### src/rtl/asteroid_pkg.sv
// Shared types and constants for the asteroid lane engine: the FSM state
// encoding, lane identifiers, the difficulty-to-step multiplier and the
// lane-randomiser LFSR constants.
package asteroid_pkg;

    typedef enum logic [1:0] {
        IDLE = 2'd0,
        RUN  = 2'd1,
        HIT  = 2'd2,
        DONE = 2'd3
    } state_e;

    localparam logic LANE_A = 1'b0;
    localparam logic LANE_B = 1'b1;

    // Galois LFSR for x^16+x^14+x^13+x^11+1, right-shifting form.
    localparam logic [15:0] LFSR_SEED = 16'hACE1;
    localparam logic [15:0] LFSR_TAPS = 16'hB400;

    // Base ticks per asteroid step: 8, 6, 4, 2 for difficulty 0..3.
    function automatic logic [3:0] diff_mult(input logic [1:0] d);
        return 4'd8 - {1'b0, d, 1'b0};
    endfunction

    function automatic logic [15:0] lfsr_next(input logic [15:0] s);
        return s[0] ? ((s >> 1) ^ LFSR_TAPS) : (s >> 1);
    endfunction

endpackage

### src/rtl/asteroid_lane_engine_if.sv
// Bundle between the access/game controller and the asteroid lane engine.
// The controller (master) drives the control inputs; the engine (slave)
// returns status pulses, the two LED rows, the dodge count and its state.
//
// Signalling: there is no valid/ready handshake on this bus. NewGamePulse,
// DodgeBtn, CrashDetected and LEDTimeOut are single-cycle pulses that are
// acted on in the cycle they are high; EnableGameElements and Difficulty are
// levels sampled on every clock edge.
interface asteroid_lane_engine_if
    import asteroid_pkg::*;
#(
    parameter int N_LEDS = 10
);
    logic              NewGamePulse;
    logic              EnableGameElements;
    logic [1:0]        Difficulty;
    logic              DodgeBtn;
    logic              CrashDetected;
    logic              LEDTimeOut;
    logic [N_LEDS-1:0] LaneALeds;
    logic [N_LEDS-1:0] LaneBLeds;
    logic [7:0]        DodgeCount;
    state_e            dbg_state;

    modport master (
        output NewGamePulse, EnableGameElements, Difficulty, DodgeBtn,
        input  CrashDetected, LEDTimeOut, LaneALeds, LaneBLeds, DodgeCount,
        input  dbg_state
    );

    modport slave (
        input  NewGamePulse, EnableGameElements, Difficulty, DodgeBtn,
        output CrashDetected, LEDTimeOut, LaneALeds, LaneBLeds, DodgeCount,
        output dbg_state
    );

endinterface

### src/rtl/asteroid_step_timer.sv
// Step-strobe generator. The step length (TICK_DIV * multiplier) is latched
// from Difficulty on restart so a mid-flight change waits for the next spawn.
// The strobe fires on the last cycle of each step and the counter wraps.
module asteroid_step_timer
    import asteroid_pkg::*;
#(
    parameter int TICK_DIV = 5000000
) (
    input  logic       clk,
    input  logic       rst_n,
    input  logic       run,
    input  logic       restart,
    input  logic [1:0] difficulty,
    output logic       strobe
);
    localparam int CW = $clog2(TICK_DIV * 8);

    logic [CW-1:0] cnt_q, cnt_d;
    logic [CW-1:0] term_q, term_d;
    logic [CW-1:0] term_new;

    assign strobe = run && (cnt_q == term_q);

    // Next counter value and latched terminal count.
    always_comb begin
        term_new = CW'(TICK_DIV * int'(diff_mult(difficulty)) - 1);
        cnt_d    = cnt_q;
        term_d   = term_q;
        if (restart) begin
            cnt_d  = '0;
            term_d = term_new;
        end else if (run) begin
            cnt_d = strobe ? '0 : cnt_q + CW'(1);
        end else begin
            cnt_d = '0;
        end
    end

    // Counter and period registers.
    always_ff @(posedge clk) begin
        if (!rst_n) begin
            cnt_q  <= '0;
            term_q <= CW'(TICK_DIV * 8 - 1);
        end else begin
            cnt_q  <= cnt_d;
            term_q <= term_d;
        end
    end

endmodule

### src/rtl/asteroid_lane_engine.sv
// Asteroid lane engine: one asteroid at a time walks down a two-lane LED
// track toward the player at index 0. Reports a crash or a survived round
// back to the game controller as registered one-cycle pulses.
// Build option: ASTEROID_RANDOM_LANE_EN picks the spawn lane from a 16-bit
// LFSR; without it spawn lanes alternate A, B, A, ...
module asteroid_lane_engine
    import asteroid_pkg::*;
#(
    parameter int N_LEDS           = 10,
    parameter int TICK_DIV         = 5000000,
    parameter int DODGES_PER_ROUND = 8
) (
    input logic                   Clk,
    input logic                   Reset,
    asteroid_lane_engine_if.slave bus
);
    localparam int              PW          = $clog2(N_LEDS);
    localparam logic [PW-1:0]   POS_START   = PW'(N_LEDS - 1);
    localparam logic [7:0]      DODGE_LIMIT = 8'(DODGES_PER_ROUND);

    state_e            state_q, state_d;
    logic [PW-1:0]     pos_q, pos_d;
    logic              ast_lane_q, ast_lane_d;
    logic              player_lane_q, player_lane_d;
    logic [7:0]        dodge_cnt_q, dodge_cnt_d;
    logic [7:0]        dodge_next;
    logic              crash_q, crash_d;
    logic              timeout_q, timeout_d;
    logic              spawn;
    logic              step;
    logic              lane_pick;
    logic [N_LEDS-1:0] lane_a, lane_b;

    asteroid_step_timer #(
        .TICK_DIV (TICK_DIV)
    ) u_timer (
        .clk        (Clk),
        .rst_n      (Reset),
        .run        (state_q == RUN),
        .restart    (spawn),
        .difficulty (bus.Difficulty),
        .strobe     (step)
    );

`ifdef ASTEROID_RANDOM_LANE_EN
    logic [15:0] lfsr_q, lfsr_d;

    assign lane_pick = lfsr_q[0];

    // Free-running lane randomiser, reseeded by a new game.
    always_comb begin
        lfsr_d = bus.NewGamePulse ? LFSR_SEED : lfsr_next(lfsr_q);
    end

    // LFSR register.
    always_ff @(posedge Clk) begin
        if (!Reset) lfsr_q <= LFSR_SEED;
        else        lfsr_q <= lfsr_d;
    end
`else
    logic alt_lane_q, alt_lane_d;

    assign lane_pick = alt_lane_q;

    // Alternating spawn lane, restarting at A for a new game.
    always_comb begin
        alt_lane_d = alt_lane_q;
        if (bus.NewGamePulse) alt_lane_d = LANE_A;
        else if (spawn)       alt_lane_d = ~alt_lane_q;
    end

    // Alternator register.
    always_ff @(posedge Clk) begin
        if (!Reset) alt_lane_q <= LANE_A;
        else        alt_lane_q <= alt_lane_d;
    end
`endif

    // Game FSM: state transitions, asteroid motion, resolve and pulses.
    always_comb begin
        state_d       = state_q;
        pos_d         = pos_q;
        ast_lane_d    = ast_lane_q;
        player_lane_d = player_lane_q;
        dodge_cnt_d   = dodge_cnt_q;
        dodge_next    = dodge_cnt_q;
        crash_d       = 1'b0;
        timeout_d     = 1'b0;
        spawn         = 1'b0;

        if (bus.NewGamePulse) begin
            // A new game overrides any step or resolve in the same cycle.
            state_d       = IDLE;
            pos_d         = POS_START;
            ast_lane_d    = LANE_A;
            player_lane_d = LANE_A;
            dodge_cnt_d   = '0;
        end else begin
            // The toggle lands before a same-cycle resolve compares lanes.
            if (state_q != HIT && bus.DodgeBtn) player_lane_d = ~player_lane_q;

            unique case (state_q)
                IDLE: begin
                    if (bus.EnableGameElements) begin
                        state_d = RUN;
                        spawn   = 1'b1;
                        // Coming back from a finished round starts a fresh one.
                        if (dodge_cnt_q >= DODGE_LIMIT) dodge_cnt_d = '0;
                    end
                end
                RUN: begin
                    if (!bus.EnableGameElements) begin
                        state_d = IDLE;
                        pos_d   = POS_START;
                    end else if (step) begin
                        if (pos_q != '0) begin
                            pos_d = pos_q - PW'(1);
                        end else if (ast_lane_q == player_lane_d) begin
                            crash_d = 1'b1;
                            state_d = HIT;
                        end else begin
                            if (dodge_cnt_q < DODGE_LIMIT) dodge_next = dodge_cnt_q + 8'd1;
                            dodge_cnt_d = dodge_next;
                            if (dodge_next == DODGE_LIMIT) begin
                                timeout_d = 1'b1;
                                state_d   = DONE;
                            end else begin
                                spawn = 1'b1;
                            end
                        end
                    end
                end
                HIT: begin
                    if (!bus.EnableGameElements) begin
                        state_d = IDLE;
                        pos_d   = POS_START;
                    end
                end
                DONE: begin
                    if (!bus.EnableGameElements) begin
                        state_d = IDLE;
                        pos_d   = POS_START;
                    end
                end
                default: state_d = IDLE;
            endcase
        end

        if (spawn) begin
            pos_d      = POS_START;
            ast_lane_d = lane_pick;
        end
    end

    // FSM and datapath registers.
    always_ff @(posedge Clk) begin
        if (!Reset) begin
            state_q       <= IDLE;
            pos_q         <= POS_START;
            ast_lane_q    <= LANE_A;
            player_lane_q <= LANE_A;
            dodge_cnt_q   <= '0;
            crash_q       <= 1'b0;
            timeout_q     <= 1'b0;
        end else begin
            state_q       <= state_d;
            pos_q         <= pos_d;
            ast_lane_q    <= ast_lane_d;
            player_lane_q <= player_lane_d;
            dodge_cnt_q   <= dodge_cnt_d;
            crash_q       <= crash_d;
            timeout_q     <= timeout_d;
        end
    end

    // LED rows: asteroid at pos in its lane, player at bit 0, dark when idle.
    always_comb begin
        lane_a = '0;
        lane_b = '0;
        if (state_q == RUN || state_q == HIT) begin
            if (ast_lane_q == LANE_A) lane_a[pos_q] = 1'b1;
            else                      lane_b[pos_q] = 1'b1;
            if (player_lane_q == LANE_A) lane_a[0] = 1'b1;
            else                         lane_b[0] = 1'b1;
        end
    end

    assign bus.CrashDetected = crash_q;
    assign bus.LEDTimeOut    = timeout_q;
    assign bus.LaneALeds     = lane_a;
    assign bus.LaneBLeds     = lane_b;
    assign bus.DodgeCount    = dodge_cnt_q;
    assign bus.dbg_state     = state_q;

endmodule
### src/flat_wrapper.sv
// flat-port wrapper written by rule: the top's interface ports become plain ports
module asteroid_lane_engine_flat import asteroid_pkg::*;
#(
    parameter int N_LEDS           = 10,
    parameter int TICK_DIV         = 5000000,
    parameter int DODGES_PER_ROUND = 8
)
  (Clk, Reset, bus_NewGamePulse, bus_EnableGameElements, bus_Difficulty, bus_DodgeBtn, bus_CrashDetected, bus_LEDTimeOut, bus_LaneALeds, bus_LaneBLeds, bus_DodgeCount, bus_dbg_state);
  asteroid_lane_engine_if #(.N_LEDS(N_LEDS)) bus_i ();
  input logic Clk;
  input logic Reset;
  input wire logic [$bits(bus_i.NewGamePulse)-1:0] bus_NewGamePulse;
  input wire logic [$bits(bus_i.EnableGameElements)-1:0] bus_EnableGameElements;
  input wire logic [$bits(bus_i.Difficulty)-1:0] bus_Difficulty;
  input wire logic [$bits(bus_i.DodgeBtn)-1:0] bus_DodgeBtn;
  output wire logic [$bits(bus_i.CrashDetected)-1:0] bus_CrashDetected;
  output wire logic [$bits(bus_i.LEDTimeOut)-1:0] bus_LEDTimeOut;
  output wire logic [$bits(bus_i.LaneALeds)-1:0] bus_LaneALeds;
  output wire logic [$bits(bus_i.LaneBLeds)-1:0] bus_LaneBLeds;
  output wire logic [$bits(bus_i.DodgeCount)-1:0] bus_DodgeCount;
  output wire logic [$bits(bus_i.dbg_state)-1:0] bus_dbg_state;
  assign bus_i.NewGamePulse = bus_NewGamePulse;
  assign bus_i.EnableGameElements = bus_EnableGameElements;
  assign bus_i.Difficulty = bus_Difficulty;
  assign bus_i.DodgeBtn = bus_DodgeBtn;
  assign bus_CrashDetected = bus_i.CrashDetected;
  assign bus_LEDTimeOut = bus_i.LEDTimeOut;
  assign bus_LaneALeds = bus_i.LaneALeds;
  assign bus_LaneBLeds = bus_i.LaneBLeds;
  assign bus_DodgeCount = bus_i.DodgeCount;
  assign bus_dbg_state = bus_i.dbg_state;
  asteroid_lane_engine #(.N_LEDS(N_LEDS), .TICK_DIV(TICK_DIV), .DODGES_PER_ROUND(DODGES_PER_ROUND)) u_core (.Clk(Clk), .Reset(Reset), .bus(bus_i));
endmodule
### config.mk
export PLATFORM = asap7
export DESIGN_NAME = asteroid_lane_engine_flat
export DESIGN_NICKNAME = d
export VERILOG_FILES = /design/src/rtl/asteroid_pkg.sv /design/src/rtl/asteroid_lane_engine_if.sv /design/src/rtl/asteroid_step_timer.sv /design/src/rtl/asteroid_lane_engine.sv /design/src/flat_wrapper.sv
export SDC_FILE = /design/constraint.sdc
export NUM_CORES = 1
export LEC_CHECK = 0
export ABC_AREA = 1
export BUFFER_PORTS_ARGS = -buffer_cell BUFx4_ASAP7_75t_R
export CAP_MARGIN = 30
export CORE_MARGIN = 1
export CORE_UTILIZATION = 25
export CORNER = BC
export CTS_BUF_LIST = BUFx16f_ASAP7_75t_R
export CTS_CLUSTER_SIZE = 10
export DETAILED_ROUTE_END_ITERATION = 7
export GPL_ROUTABILITY_DRIVEN = 0
export GPL_TIMING_DRIVEN = 0
export PLACE_DENSITY = 0.42
export SYNTH_ARGS = -nofsm -noshare
export SYNTH_HDL_FRONTEND = slang
export SYNTH_HIERARCHICAL = 1
export SYNTH_MINIMUM_KEEP_SIZE = 0
export SYNTH_SLANG_ARGS = --single-unit
### constraint.sdc
# times in ps, capacitances in fF
create_clock -name Clk -period 340 [get_ports Clk]
set_input_delay 68 -clock Clk [delete_from_list [all_inputs] [get_ports Clk]]
set_output_delay 68 -clock Clk [all_outputs]
set_load 1 [all_outputs]
==> summary.md, run 1 <==
| Metric | Value |
|---|---|
| Status | finished, final reports clean |
| Detailed-route wire length | 1.116 mm |
| Slew HR | 81.13% |
| Pre-antenna DRT Iters | 2 |
| Die Ht | 16.95 µm |
| Top_reg_cell synth | DFFHQNx1 |
| Area Growth Syn to Fin | 16.57% |
| Hpwl dp | 910.4 µm |
| Clock transition at path regs | 10 ps |
| Clock sink count | 53 |
| # H-tree levels | 2 |
| Global-route wire length before repair | 1.765 mm |
| Clk buf depth | 2 |
| Clock latency on the worst-skew pair | 34 ps |
| Hold-fix buffers, CTS | 0 |
| CTS tree | built |
| Arrival @ worst endpoint | 346 ps |
| Root buf cell | BUFx16f |
| Part of the Yosys area used for sequential elements | 27.66% |
| Share of post-route cells with drive strength above 1 | 27.71% |
| R2R depth | 17 |
| Tcrit/Tclk final | 95.11% |
| Synth Instances | 466 |
| Antenna Nets Post-Route | 0 |
| Max IR drop VDD | 2.810 mV |
| Syn Nets | 473 |
| Hold depth | 1 |
| CP endpoint kind | register |
| Die width | 16.95 µm |
| Final hold viol count | 0 |
| Critical path class | reg2reg |
| Required @ worst endpoint | 363 ps |
| Std-Cell Rows | 55 |
| Synth Register Bits | 53 |
| Slew @ Worst Pin | 60.40 ps |
| R2R setup slack | 17 ps |
| Final Skew | 2.616 ps |
| Yosys warns | 34 |
| Gr ovfl total | 0 |
| Synth unique cells | 37 |
| Wire per inst | 1.783 µm |
| Die area | 287.3 µm² |
| Worst r2r src | u_core/bus.dbg_state[0] |
| Starting Density | 25.24% |
| DR vias/cell | 5.901 |
| Startpoint types | register |
| Slew Viols, Final | 0 |
| Synthesized area | 55.87 µm² |
| Fmax | 3092 MHz |
| Setup_tns | 0 ps |
| Setup violators final | 0 |
| CP Max Fanout | 10 |
| Clock buffer count from CTS | 5 |
| Largest net degree at the start of global routing | 17 |
| PD cells | 8312 mW/mm² |
| Max_cap viols | 0 |
| Number of diodes | 0 |
| RSZ-0062 raised after global routing | no |
| Minimum clock period | 323.4 ps |
| Ports | 39 |
| Syn_area_per_cell | 0.1199 µm² |
| Port Buffers | 37 |
| Static Leak | 42.52 nW |
| R2R Path End | u_core/u_timer/cnt_q[21] |
| Vias | 3,694 |
| 1st-iter DRT viols | 59 |
| Worst min path class | reg2reg |
| Tot GR Track Use | 4.844% |
| Tot Pwr | 0.0005413 W |
| Vias in the first global route | 3,513 |
| Residual DRC count | 0 |
| Worst hold endpoint | u_core/u_timer/term_q[24] |
| Post-synth ARST share | 0% |
| Final nets | 522 |
| Core region area | 221.3 µm² |
| Hold Path Origin | u_core/u_timer/term_q[24] |
==> per-layer routing <==
| layer | vias to the layer above | track usage, % | wire (µm) |
|---|---|---|---|
| M1 | 1590 | - | - |
| M2 | 1993 | 10.86 | 487 |
| M3 | 95 | 10.18 | 560 |
| M4 | 16 | 1.334 | 50 |
| M5 | 0 | 1.054 | 18 |
| M6 | 0 | 0 | 0 |
| M7 | - | 0 | 0 |
==> area by class of cell <==
cell class                      instances  area (µm²)
Clock inverter                          3      0.2187
Inverter                               71       3.441
Tap cell                              110       3.208
Timing Repair Buffer                   42       4.214
Buffer                                 17       1.793
Multi-Input combinational cell        325       35.20
Fill cell                            1057       156.2
Sequential cell                        53       15.45
Clock buffer                            5       1.604
==> cell families after synthesis <==
kind of cell | share of synthesized area, %
AOI/OAI and AO/OA | 15.71
xor gates and xnor gates | 8.038
buffers and inverters | 9.342
DFF | 27.66
and+or+nand+nor | 39.25
==> metrics by stage <==
stage	cell area [µm²]	setup WS, ps	hold slack (ps)	util (%)	instances
floorplan	55.87	3.224	38.03	-	466
CTS	64.95	15.57	41.25	29.35	624
global placement	62.85	-42.31	40.71	28.40	613
finish	65.13	16.62	41.01	29.43	626
global route	65.13	2.699	42.41	29.43	626
detailed placement	62.85	-43.76	40.15	28.40	613
==> worst max-delay path by stage <==
stage,cells past startpoint,to,slack [ps],start
CTS,17,u_core/u_timer/cnt_q[21],16,u_core/bus.dbg_state[0]
floorplan,17,u_core/u_timer/cnt_q[21],3,u_core/bus.dbg_state[0]
global placement,17,u_core/u_timer/cnt_q[10],-42,u_core/bus.dbg_state[0]
finish,17,u_core/u_timer/cnt_q[21],17,u_core/bus.dbg_state[0]
global route,17,u_core/u_timer/cnt_q[21],3,u_core/bus.dbg_state[0]
detailed placement,17,u_core/u_timer/cnt_q[10],-44,u_core/bus.dbg_state[0]
==> repair_timing <==
action / CTS / global route
setup endpoints to repair: 26 / 1
pin swaps: 1 / 0
hold endpoints to repair: 0 / 0
setup buffers: 3 / 2
resized for setup: 1 / 0
==> flip-flops by register name, indices dropped and copies added (netlist names) <==
name and flops:
u_core/u_timer/term_q 8, u_core/ast_lane_q 1, u_core/pos_q 4, u_core/u_timer/cnt_q 26, u_core/bus.LEDTimeOut 1, u_core/bus.DodgeCount 8
u_core/bus.CrashDetected 1, u_core/player_lane_q 1, u_core/bus.dbg_state 2, u_core/alt_lane_q 1
==> synthesized netlist by cell type (all sizes together) (2+ instances only) <==
| master | count | area [µm²] |
|---|---|---|
| AND2 | 15 | 1.312 |
| AND3 | 11 | 0.9623 |
| AND4 | 15 | 1.560 |
| AND5 | 7 | 0.8165 |
| AO21 | 17 | 1.487 |
| AO22 | 2 | 0.2624 |
| AO32 | 2 | 0.2333 |
| AOI21 | 22 | 2.566 |
| BUF | 17 | 1.793 |
| DFFHQN | 53 | 15.45 |
| INV | 71 | 3.426 |
| NAND2 | 48 | 4.549 |
| NAND3 | 18 | 2.887 |
| NOR2 | 93 | 8.252 |
| NOR3 | 6 | 1.094 |
| OA21 | 12 | 1.225 |
| OAI21 | 20 | 2.333 |
| OR4 | 4 | 0.4082 |
| XNOR2 | 8 | 1.283 |
| XOR2 | 20 | 3.208 |
==> power breakdown <==
| part | internal, W | switching [W] | leakage [nW] |
|---|---|---|---|
| Sequential | 0.000240 | 0.00000325 | 8.52 |
| Clock | 0.000139 | 0.0000960 | 1.78 |
| Combinational | 0.0000254 | 0.0000376 | 32.2 |
| Total | 0.000404 | 0.000137 | 42.5 |
==> worst max-delay path: stages, from the launching register on <==
cell	delay, ps
DFFHQNx1	38
BUFx6f	18
INVx8	7
NAND2x2	9
INVx3	12
AND3x1	16
AND4x1	14
NAND2x1	9
NOR3x1	19
NAND3x1	19
AOI21x1	19
OAI21x1	12
AOI21x1	14
INVx2	17
AND3x1	24
OAI21x1	20
BUFx6f	24
AOI21x1	11
==> cell usage in the layout, fill, tap and decap left out, drive strengths merged <==
cell | netlist | routed
AO22 | 2 | 2
OR3 | 1 | 1
OAI22 | 1 | 1
AO31 | 1 | 1
BUF | 17 | 64
XOR2 | 20 | 20
OAI21 | 20 | 20
DFFHQN | 53 | 53
NAND2 | 48 | 48
OR4 | 4 | 4
AOI21 | 22 | 22
AND5 | 7 | 7
AO32 | 2 | 2
AND2 | 15 | 15
AOI211 | 1 | 1
NOR3 | 6 | 6
OA211 | 1 | 1
OA21 | 12 | 12
AND3 | 11 | 11
XNOR2 | 8 | 8
AND4 | 15 | 15
NAND3 | 18 | 18
NOR2 | 93 | 93
AO21 | 17 | 17
INV | 71 | 74
(Power assumes the default switching activity.)
==> run 2, diff against run 1 <==
clock period = 290 ps   (was 340 ps; I/O delays follow)
==> run 2 against run 1 <==
  * Worst setup slack got worse by 16 ps
  * Non-clock buffer count rose by 44
  * Flip-flop and latch count did not move
  * Wire length rose by 7.3%
  * Sequential share of layout area fell by 1.5 points
  * Sequential power rose by 17%
  * Clock-buffer cell count rose by 1
  * Critical path type unchanged
==> summary.md, run 2 (synthesized netlist as in run 1, its figures left out) <==
| Metric | Value |
|---|---|
| Die Ht | 16.95 µm (unchanged) |
| Static Leak | 50.01 nW (+18%) |
| Clock latency on the worst-skew pair | 35 ps (about the same) |
| Fin Hold WS | 38.73 ps (-2.279 ps) |
| R2R depth | 15 (-2) |
| Final hold viol count | 0 (unchanged) |
| Setup violators final | 0 (unchanged) |
| 1st-iter DRT viols | 68 (+15%) |
| PD cells | 9547 mW/mm² (+15%) |
| Gr ovfl total | 0 (unchanged) |
| R2R setup slack | 1 ps (-16 ps) |
| CP endpoint kind | register |
| Root buf cell | BUFx16f |
| RSZ-0062 raised after global routing | yes |
| Max reg flops | 26 (unchanged) |
| Tot GR Track Use | 5.133% (+0.29 points) |
| Starting Density | 25.24% (unchanged) |
| Slew @ Worst Pin | 60.10 ps (-0.2982 ps) |
| Number of diodes | 0 (unchanged) |
| Top layer in use | M5 |
| Hold-fix buffers, CTS | 0 (unchanged) |
| Filler instances | 1,080 (+2.2%) |
| M2 WL | 516 µm (+6.0%) |
| Detail Route M4 WL | 69 µm (+38%) |
| Port Buffers | 37 (unchanged) |
| Most frequent cells in the layout | 85 x NOR2x1, 56 x INVx1, 54 x BUFx3 |
| Slew Viols, Final | 0 (unchanged) |
| Arrival @ worst endpoint | 312 ps (-34 ps) |
| M3 routed WL | 582 µm (+3.9%) |
| Startpoint types | register |
| Most common cell after layout, fill and taps aside | NOR2x1 |
| Max IR drop VDD | 3.983 mV (+42%) |
| Share of post-route cells with drive strength above 1 | 37.57% (+9.9 points) |
| Final Skew | 4.174 ps (+1.558 ps) |
| Tot Pwr | 0.0006690 W (+24%) |
| CTS tree | built |
| Ports | 39 (unchanged) |
| Largest register by flop count | u_core/u_timer/cnt_q |
| Pre-antenna DRT Iters | 4 (+2) |
| Clock buffer count from CTS | 5 (unchanged) |
| Status | finished, final reports clean |
| Max_cap viols | 0 (unchanged) |
| Worst r2r src | u_core/u_timer/cnt_q[23] |
| Worst min path class | in2reg |
| CP Max Fanout | 6 (-4) |
| Final nets | 566 (+8.4%) |
| Wire per inst | 1.789 µm (+0.36%) |
| R2R Path End | u_core/u_timer/cnt_q[5] |
| Detailed-route wire length | 1.197 mm (+7.3%) |
| Area Growth Syn to Fin | 25.42% |
| Fmax | 3461 MHz (+12%) |
| Clock transition at path regs | 12 ps (+2 ps) |
| Minimum clock period | 288.9 ps (-34.44 ps) |
| Hpwl dp | 897.8 µm (-1.4%) |
| Global-route wire length before repair | 1.868 mm (+5.8%) |
| Core region area | 221.3 µm² (unchanged) |
| Clk buf depth | 2 (unchanged) |
| Multi-input logic area | 35.79 µm² (+1.7%) |
| Largest net degree at the start of global routing | 16 (-1) |
| Slew HR | 81.22% (+0.093 points) |
| Tcrit/Tclk final | 99.64% (+4.5 points) |
| Crit path from | u_core/u_timer/cnt_q[23] |
| Critical path class | reg2reg |
| Antenna Nets Post-Route | 0 (unchanged) |
| DR vias/cell | 5.891 (-0.17%) |
| Reg area | 15.59 µm² (+0.85%) |
| Crit path capture | u_core/u_timer/cnt_q[5] |
| Clock sink count | 53 (unchanged) |
| Std-Cell Rows | 55 (unchanged) |
| Vias in the first global route | 3,788 (+7.8%) |
| Residual DRC count | 0 (unchanged) |
| Die width | 16.95 µm (unchanged) |
| Required @ worst endpoint | 313 ps (-50 ps) |
| # H-tree levels | 2 (unchanged) |
| Die area | 287.3 µm² (unchanged) |
| Vias | 3,941 (+6.7%) |
-- run 2: metal layers --
metal	vias up	GRT usage [%]
M1	1676	-
M2	2117	11.80
M3	123	10.39
M4	25	1.471
M5	0	1.268
M6	0	0
M7	-	0
-- run 2: what timing repair did --
action / CTS / global route
setup buffers: 23 / 24
pin swaps: 11 / 14
gates cloned: 2 / 0
endpoints found under the setup margin: 36 / 28
resized for setup: 13 / 16
-- run 2: final cells by class --
class	count	share of cell area (%)
inverter	71	5.035
buffer	17	2.601
clock inverter	1	0.08323
sequential	53	22.24
multi-input combinational	325	51.08
timing repair buffer	86	11.63
clock buffer	6	2.747
tap	110	4.578
-- run 2: worst min-delay path by stage --
stage                         startpoint                         to  cells after the start
6_report                           Reset  u_core/u_timer/term_q[22]                      2
4_1_cts                            Reset  u_core/u_timer/term_q[22]                      2
2_1_floorplan  u_core/u_timer/term_q[24]  u_core/u_timer/term_q[24]                      1
5_1_grt                            Reset  u_core/u_timer/term_q[22]                      2
3_3_place_gp   u_core/u_timer/term_q[24]  u_core/u_timer/term_q[24]                      1
3_5_place_dp   u_core/u_timer/term_q[24]  u_core/u_timer/term_q[24]                      1
-- run 2: worst max-delay path, stage by stage (launching register included) --
cell and delay (ps):
DFFHQNx2 51, AND2x4 19, AOI21x1 11, INVx1 7, OA21x2 13, NAND2x1 11
NOR3x1 18, NAND3x1 17, AOI21x1 13, OAI21x1 10, AOI21x1 13, INVx2 9
AND3x1 21, OAI21x1 24, BUFx3 27, NOR2x1 9
-- run 2: power breakdown --
group / switching (W) / leakage (nW) / internal (W)
sequential: 0.00000356 / 8.93 / 0.000282
combinational: 0.0000472 / 39.1 / 0.0000362
clock: 0.000111 / 1.99 / 0.000189
-- run 2: stage by stage --
step | setup slack (ps) | util, % | area [µm²] | std cells | TNS, ps
2_1_floorplan | -34.88 | - | 55.89 | 466 | -776.2
3_3_place_gp | -79.16 | 28.41 | 62.87 | 613 | -2095
3_5_place_dp | -78.46 | 28.41 | 62.87 | 613 | -2073
4_1_cts | -2.496 | 30.42 | 67.33 | 645 | -15.17
5_1_grt | -10.74 | 31.66 | 70.07 | 669 | -186.7
6_report | 1.057 | 31.66 | 70.07 | 669 | 0
